--- src/rtl/id_stage_pipe.sv ---
// id_stage_pipe: register file, load-use interlock with multi-cycle load shadow, WB bypass and ID/EX register.
module id_stage_pipe #(
    parameter int XLEN      = 32,
    parameter int NREG      = 32,
    parameter int CTRLW     = 12,
    parameter int LOAD_LAT  = 1,
    parameter int BYPASS_WB = 1,
    parameter int CNTW      = 16,
    localparam int AW       = $clog2(NREG)
) (
    input  logic             clk,
    input  logic             rstb,
    input  logic             id_valid,
    input  logic [XLEN-1:0]  id_pc,
    input  logic [XLEN-1:0]  id_imm,
    input  logic [AW-1:0]    id_rs1,
    input  logic [AW-1:0]    id_rs2,
    input  logic [AW-1:0]    id_rd,
    input  logic             id_rs1_used,
    input  logic             id_rs2_used,
    input  logic             id_regwrite,
    input  logic             id_memread,
    input  logic [CTRLW-1:0] id_ctrl,
    input  logic             ex_ready,
    input  logic             ex_flush,
    input  logic             wb_we,
    input  logic [AW-1:0]    wb_rd,
    input  logic [XLEN-1:0]  wb_data,
    output logic             id_stall,
    output logic             idex_valid,
    output logic             idex_regwrite,
    output logic             idex_memread,
    output logic [XLEN-1:0]  idex_pc,
    output logic [XLEN-1:0]  idex_imm,
    output logic [XLEN-1:0]  idex_rs1data,
    output logic [XLEN-1:0]  idex_rs2data,
    output logic [AW-1:0]    idex_rs1,
    output logic [AW-1:0]    idex_rs2,
    output logic [AW-1:0]    idex_rd,
    output logic [CTRLW-1:0] idex_ctrl,
    output logic [CNTW-1:0]  stall_cnt
);
    localparam int SH = LOAD_LAT > 1 ? LOAD_LAT - 1 : 1;

    logic [XLEN-1:0]  rf_q [NREG];
    logic [XLEN-1:0]  rf_d [NREG];
    logic [SH-1:0]    sh_v_q, sh_v_d;
    logic [AW-1:0]    sh_rd_q [SH];
    logic [AW-1:0]    sh_rd_d [SH];
    logic             idex_valid_q, idex_valid_d, idex_regwrite_q, idex_regwrite_d;
    logic             idex_memread_q, idex_memread_d;
    logic [XLEN-1:0]  idex_pc_q, idex_pc_d, idex_imm_q, idex_imm_d;
    logic [XLEN-1:0]  idex_rs1data_q, idex_rs1data_d, idex_rs2data_q, idex_rs2data_d;
    logic [AW-1:0]    idex_rs1_q, idex_rs1_d, idex_rs2_q, idex_rs2_d, idex_rd_q, idex_rd_d;
    logic [CTRLW-1:0] idex_ctrl_q, idex_ctrl_d;
    logic [CNTW-1:0]  stall_cnt_q, stall_cnt_d;
    logic [XLEN-1:0]  rs1_data, rs2_data;
    logic             hit1, hit2, hazard, bubble;

    assign rs1_data = (id_rs1 == '0) ? '0 :
                      (BYPASS_WB != 0 && wb_we && wb_rd == id_rs1) ? wb_data : rf_q[id_rs1];
    assign rs2_data = (id_rs2 == '0) ? '0 :
                      (BYPASS_WB != 0 && wb_we && wb_rd == id_rs2) ? wb_data : rf_q[id_rs2];

    // a load is pending while it sits in ID/EX or in any of the LOAD_LAT-1 shadow slots behind it
    always_comb begin
        hit1 = idex_valid_q && idex_memread_q && idex_rd_q == id_rs1;
        hit2 = idex_valid_q && idex_memread_q && idex_rd_q == id_rs2;
        for (int k = 0; k < LOAD_LAT - 1; k++) begin
            hit1 = hit1 || (sh_v_q[k] && sh_rd_q[k] == id_rs1);
            hit2 = hit2 || (sh_v_q[k] && sh_rd_q[k] == id_rs2);
        end
    end

    assign hazard   = id_valid && ((id_rs1_used && id_rs1 != '0 && hit1) ||
                                   (id_rs2_used && id_rs2 != '0 && hit2));
    assign bubble   = ex_flush || hazard;
    assign id_stall = !rstb && (!ex_ready || (!ex_flush && hazard));

    always_comb begin
        rf_d = rf_q;
        if (wb_we && wb_rd != '0) rf_d[wb_rd] = wb_data;
        sh_v_d          = sh_v_q;
        sh_rd_d         = sh_rd_q;
        idex_valid_d    = idex_valid_q;
        idex_regwrite_d = idex_regwrite_q;
        idex_memread_d  = idex_memread_q;
        idex_ctrl_d     = idex_ctrl_q;
        idex_pc_d       = idex_pc_q;
        idex_imm_d      = idex_imm_q;
        idex_rs1data_d  = idex_rs1data_q;
        idex_rs2data_d  = idex_rs2data_q;
        idex_rs1_d      = idex_rs1_q;
        idex_rs2_d      = idex_rs2_q;
        idex_rd_d       = idex_rd_q;
        stall_cnt_d     = stall_cnt_q;
        if (ex_ready) begin
            if (LOAD_LAT > 1) begin
                sh_v_d[0]  = idex_valid_q && idex_memread_q && idex_rd_q != '0;
                sh_rd_d[0] = idex_rd_q;
                for (int k = 1; k < SH; k++) begin
                    sh_v_d[k]  = sh_v_q[k-1];
                    sh_rd_d[k] = sh_rd_q[k-1];
                end
            end
            idex_valid_d    = bubble ? 1'b0 : id_valid;
            idex_regwrite_d = bubble ? 1'b0 : id_regwrite;
            idex_memread_d  = bubble ? 1'b0 : id_memread;
            idex_ctrl_d     = bubble ? '0 : id_ctrl;
            idex_pc_d       = id_pc;
            idex_imm_d      = id_imm;
            idex_rs1data_d  = rs1_data;
            idex_rs2data_d  = rs2_data;
            idex_rs1_d      = id_rs1;
            idex_rs2_d      = id_rs2;
            idex_rd_d       = id_rd;
            stall_cnt_d     = (!ex_flush && hazard && !(&stall_cnt_q)) ? stall_cnt_q + 1'b1 : stall_cnt_q;
        end
    end

    always_ff @(posedge clk or posedge rstb) begin
        if (rstb) begin
            rf_q            <= '{default: '0};
            sh_v_q          <= '0;
            sh_rd_q         <= '{default: '0};
            idex_valid_q    <= 1'b0;
            idex_regwrite_q <= 1'b0;
            idex_memread_q  <= 1'b0;
            idex_ctrl_q     <= '0;
            idex_pc_q       <= '0;
            idex_imm_q      <= '0;
            idex_rs1data_q  <= '0;
            idex_rs2data_q  <= '0;
            idex_rs1_q      <= '0;
            idex_rs2_q      <= '0;
            idex_rd_q       <= '0;
            stall_cnt_q     <= '0;
        end else begin
            rf_q            <= rf_d;
            sh_v_q          <= sh_v_d;
            sh_rd_q         <= sh_rd_d;
            idex_valid_q    <= idex_valid_d;
            idex_regwrite_q <= idex_regwrite_d;
            idex_memread_q  <= idex_memread_d;
            idex_ctrl_q     <= idex_ctrl_d;
            idex_pc_q       <= idex_pc_d;
            idex_imm_q      <= idex_imm_d;
            idex_rs1data_q  <= idex_rs1data_d;
            idex_rs2data_q  <= idex_rs2data_d;
            idex_rs1_q      <= idex_rs1_d;
            idex_rs2_q      <= idex_rs2_d;
            idex_rd_q       <= idex_rd_d;
            stall_cnt_q     <= stall_cnt_d;
        end
    end

    assign idex_valid    = idex_valid_q;
    assign idex_regwrite = idex_regwrite_q;
    assign idex_memread  = idex_memread_q;
    assign idex_ctrl     = idex_ctrl_q;
    assign idex_pc       = idex_pc_q;
    assign idex_imm      = idex_imm_q;
    assign idex_rs1data  = idex_rs1data_q;
    assign idex_rs2data  = idex_rs2data_q;
    assign idex_rs1      = idex_rs1_q;
    assign idex_rs2      = idex_rs2_q;
    assign idex_rd       = idex_rd_q;
    assign stall_cnt     = stall_cnt_q;
endmodule

--- config.mk ---
export PLATFORM = ihp-sg13g2
export DESIGN_NAME = id_stage_pipe
export DESIGN_NICKNAME = d
export VERILOG_FILES = /design/src/rtl/id_stage_pipe.sv
export SDC_FILE = /design/constraint.sdc
export NUM_CORES = 2
export LEC_CHECK = 0
export BUFFER_PORTS_ARGS = -buffer_cell sg13g2_buf_2
export CAP_MARGIN = 30
export CORE_MARGIN = 20
export CORE_UTILIZATION = 60
export CTS_BUF_LIST = sg13g2_buf_8
export DETAILED_ROUTE_END_ITERATION = 12
export PLACE_DENSITY_LB_ADDON = 0.15
export RECOVER_POWER = 25
export SLEW_MARGIN = 40
export SYNTH_ARGS = -nofsm -noshare
export SYNTH_HDL_FRONTEND = slang
export SYNTH_SLANG_ARGS = --single-unit
--- constraint.sdc ---
create_clock -name clk -period 30.7 [get_ports clk]
set_input_delay 6.14 -clock clk [delete_from_list [all_inputs] [get_ports clk]]
set_output_delay 6.14 -clock clk [all_outputs]
set_load 0.005 [all_outputs]
==> out/results.ini <==
[placement]
place_area_mm2 = 0.115
place_congestion = 0.527
dp_hpwl_um = 207000
io_buffers = 312

[timing]
maxSlewHeadroom_pct = 38.8
skew_ns = 0.0136
drv_slew = 0
period_needed_ns = 13.74
fmax_ghz = 0.0728
finalSetupViolCount = 0
final.period_utilization_pct = 44.8
hold_viol = 0
worst_pin_slew_ns = 1.53
finalSetupTns_ns = 0
drv_fanout = 1
rsz0062_at_grt = no

[clock_network]
postCtsSetupBuffers = 0
cts_buffers = 195
path_clk_slew_ns = 0.03
cts_resized = 0
clkLatencyLatePin_ns = 0.48
clock_path_buffers = 4
clockRootBuffer = buf_8
cts_tree = built
hold_buffers = 0
htree_num_levels = 5
clock_sinks = 1166

[floorplan]
io_pins = 313
rows = 113
die_x_um = 472
fp.dieArea_mm2 = 0.223
well_tap_count = 0
coreArea_mm2 = 0.185
die_h_um = 472
start_util_pct = 60.7

[route]
viasPerCell = 8.06
drt-total-wl_um = 279000
initialDrtViolationCount = 2976
first_pass_iters = 5
via_count = 43200
ant_nets = 0
drcViolationCount = 0
wl_per_cell_um = 52.0

[synthesis]
synth.cell_area_mm2 = 0.112
ys_ff_latch = 1166
yosysUniqueCellTypes = 36
synth_top_cells_by_count = mux2_1, dfrbpq_1, mux4_1
yosysWarnings = 1
yosys_most_used_dff = dfrbpq_1
postSynthCellCount = 4590
yosys-top-cells-area = dfrbpq_1, mux2_1, mux4_1, o21ai_1, buf_4
yosysSeqAreaShare_pct = 51.0
synth_area_per_cell_um2 = 24.4
syn_nets = 4728
synth_top_area_cell = dfrbpq_1
synth_most_common_cell = mux2_1
synth_top_area_share_pct = 51.0

[grt]
overflow = 0
grt_pass1_wl_um = 393000
grt_max_degree = 17
grt_pass1_vias = 44100
grtUsageTotal_pct = 15.7
antenna_found_initial = 1

[final_layout]
regArea_mm2 = 0.0571
num_antenna_cells = 0
fillerInstances = 8283
drive_gt1_share_pct = 6.66
syn2layout_area_growth_pct = 6.33
multiInputGateArea_mm2 = 0.0487
utilization_pct = 64.6
fin_area_mm2 = 0.119
layout.nets = 5485

[critical_path]
max_stage_delay_ns = 0.33
path_cells = buf_2 > nor3_2 > a221oi_1 > a22oi_1 > nor2_1 > nand2b_1 > a21oi_1 > buf_2
cp_data_arrival_time_ns = 7.60
path_buf_inv = 2
required_ns = 24.56
cp_slowest_cell = nor3_2
crit_path_start = id_rs1[3]
r2r_cells = 7
critPathKind = in -> out
setup.worst_path.end_class = output pin
cp.depth = 8
r2r_slack_ns = 28.87
timing.critical_path.mode_cell = buf_2
r2r-start = idex_rd[4]
crit_family = compound AO/OA/AOI/OAI gates
worst-path-max-fanout = 8
r2r_end = stall_cnt[12]
startpoint_type = primary input

[power]
vdd_drop_max_mv = 0.817
power_density_mw_per_mm2 = 33.3
p_leak_nw = 4910

[run_status]
status = finished, violations left
violations = max-fanout violations

[hold_path]
hold_class = reg -> reg
hold-path-cell-count = 1
hp-start = stall_cnt[13]
min_to = stall_cnt[13]

[job]
maxCapViolations = 0

## worst register-to-register path, delay by kind of cell, from the launching register on
kind | cells | stage delay, ns
AND/OR/NAND/NOR | 3 | 0.69
AO/OA/AOI/OAI | 2 | 0.43
buffers and inverters | 1 | 0.24
flip-flops | 1 | 0.23
XOR/XNOR | 1 | 0.11
## how the worst max path moves through the flow
stage              endpoint  slack, ns
2_1_floorplan  idex_ctrl[0]       4.84
3_3_place_gp       id_stall      16.90
3_5_place_dp       id_stall      16.95
4_1_cts            id_stall      16.94
5_1_grt            id_stall      16.84
6_report           id_stall      16.96
## routing by layer
metal | up-vias | global-route usage (%) | wire length (um) | part of all wire (%)
Metal4 | 115 | 0.755 | 13000 | 4.7
Metal3 | 1662 | 27.8 | 137000 | 49
Metal1 | 19900 | - | - | -
Metal2 | 21500 | 34.6 | 127000 | 45
Metal5 | - | 0.239 | 1870 | 0.67
## layout by cell type, fill, tap and decap left out
| cell | instances |
|---|---|
| nand2_1 | 145 |
| nand2b_1 | 121 |
| xor2_1 | 6 |
| nand3_1 | 53 |
| dfrbpq_1 | 1166 |
| or2_1 | 24 |
| or3_1 | 6 |
| inv_2 | 3 |
| a21o_1 | 23 |
| nor2b_1 | 41 |
| a221oi_1 | 81 |
| and2_1 | 20 |
| mux4_1 | 374 |
| a22oi_1 | 150 |
| nand2_2 | 2 |
| nor2_2 | 5 |
| nand3b_1 | 3 |
| o21ai_1 | 247 |
| inv_1 | 27 |
| buf_2 | 135 |
| nor3_2 | 2 |
| mux2_1 | 1246 |
| nor3_1 | 15 |
| a21oi_1 | 95 |
| buf_8 | 209 |
| and3_1 | 2 |
| and4_1 | 7 |
| buf_1 | 972 |
| nor4_1 | 16 |
| nor2_1 | 116 |
| nand4_1 | 20 |
| nor4_2 | 1 |
| or4_1 | 1 |
| xnor2_1 | 26 |
## flip-flops by register name (all words and copies together) (netlist names)
register	cells
idex_imm	32
stall_cnt	16
idex_ctrl	12
idex_rd	5
idex_rs2	5
idex_rs1data	32
rf_q	992
idex_memread	1
idex_rs1	5
idex_valid	1
idex_pc	32
idex_rs2data	32
idex_regwrite	1
## layout make-up
| class | instances | share of cell area [%] |
|---|---|---|
| Clock buffer | 209 | 4.14 |
| Clock inverter | 1 | 0.00609 |
| Multi-Input combinational cell | 2848 | 40.8 |
| Inverter | 29 | 0.135 |
| Timing Repair Buffer | 1107 | 6.95 |
| Sequential cell | 1166 | 47.9 |
## stage by stage
stage	std cells	worst slack, ns	hold WS (ns)	total power [mW]
3_5_place_dp	5150	16.95	0.288	3.07
6_report	5360	16.96	0.295	3.97
2_1_floorplan	4590	4.84	0.272	3.08
4_1_cts	5360	16.94	0.296	3.95
3_3_place_gp	5150	16.90	0.281	3.06
5_1_grt	5360	16.84	0.309	4.06
## where the power goes
| part | switching [mW] | internal, mW |
|---|---|---|
| registers | 0.140 | 2.40 |
| logic | 0.210 | 0.308 |
| clock network | 0.399 | 0.502 |
## kinds of logic after synthesis
family                    share of synthesized area (%)
AOI/OAI and AO/OA                                  5.53
DFF                                                51.0
and+or+nand+nor                                    4.61
xor gates and xnor gates                          0.414
muxes                                              32.9
buffers and inverters                              5.60
No activity file was read; power rests on OpenSTA's default activity.
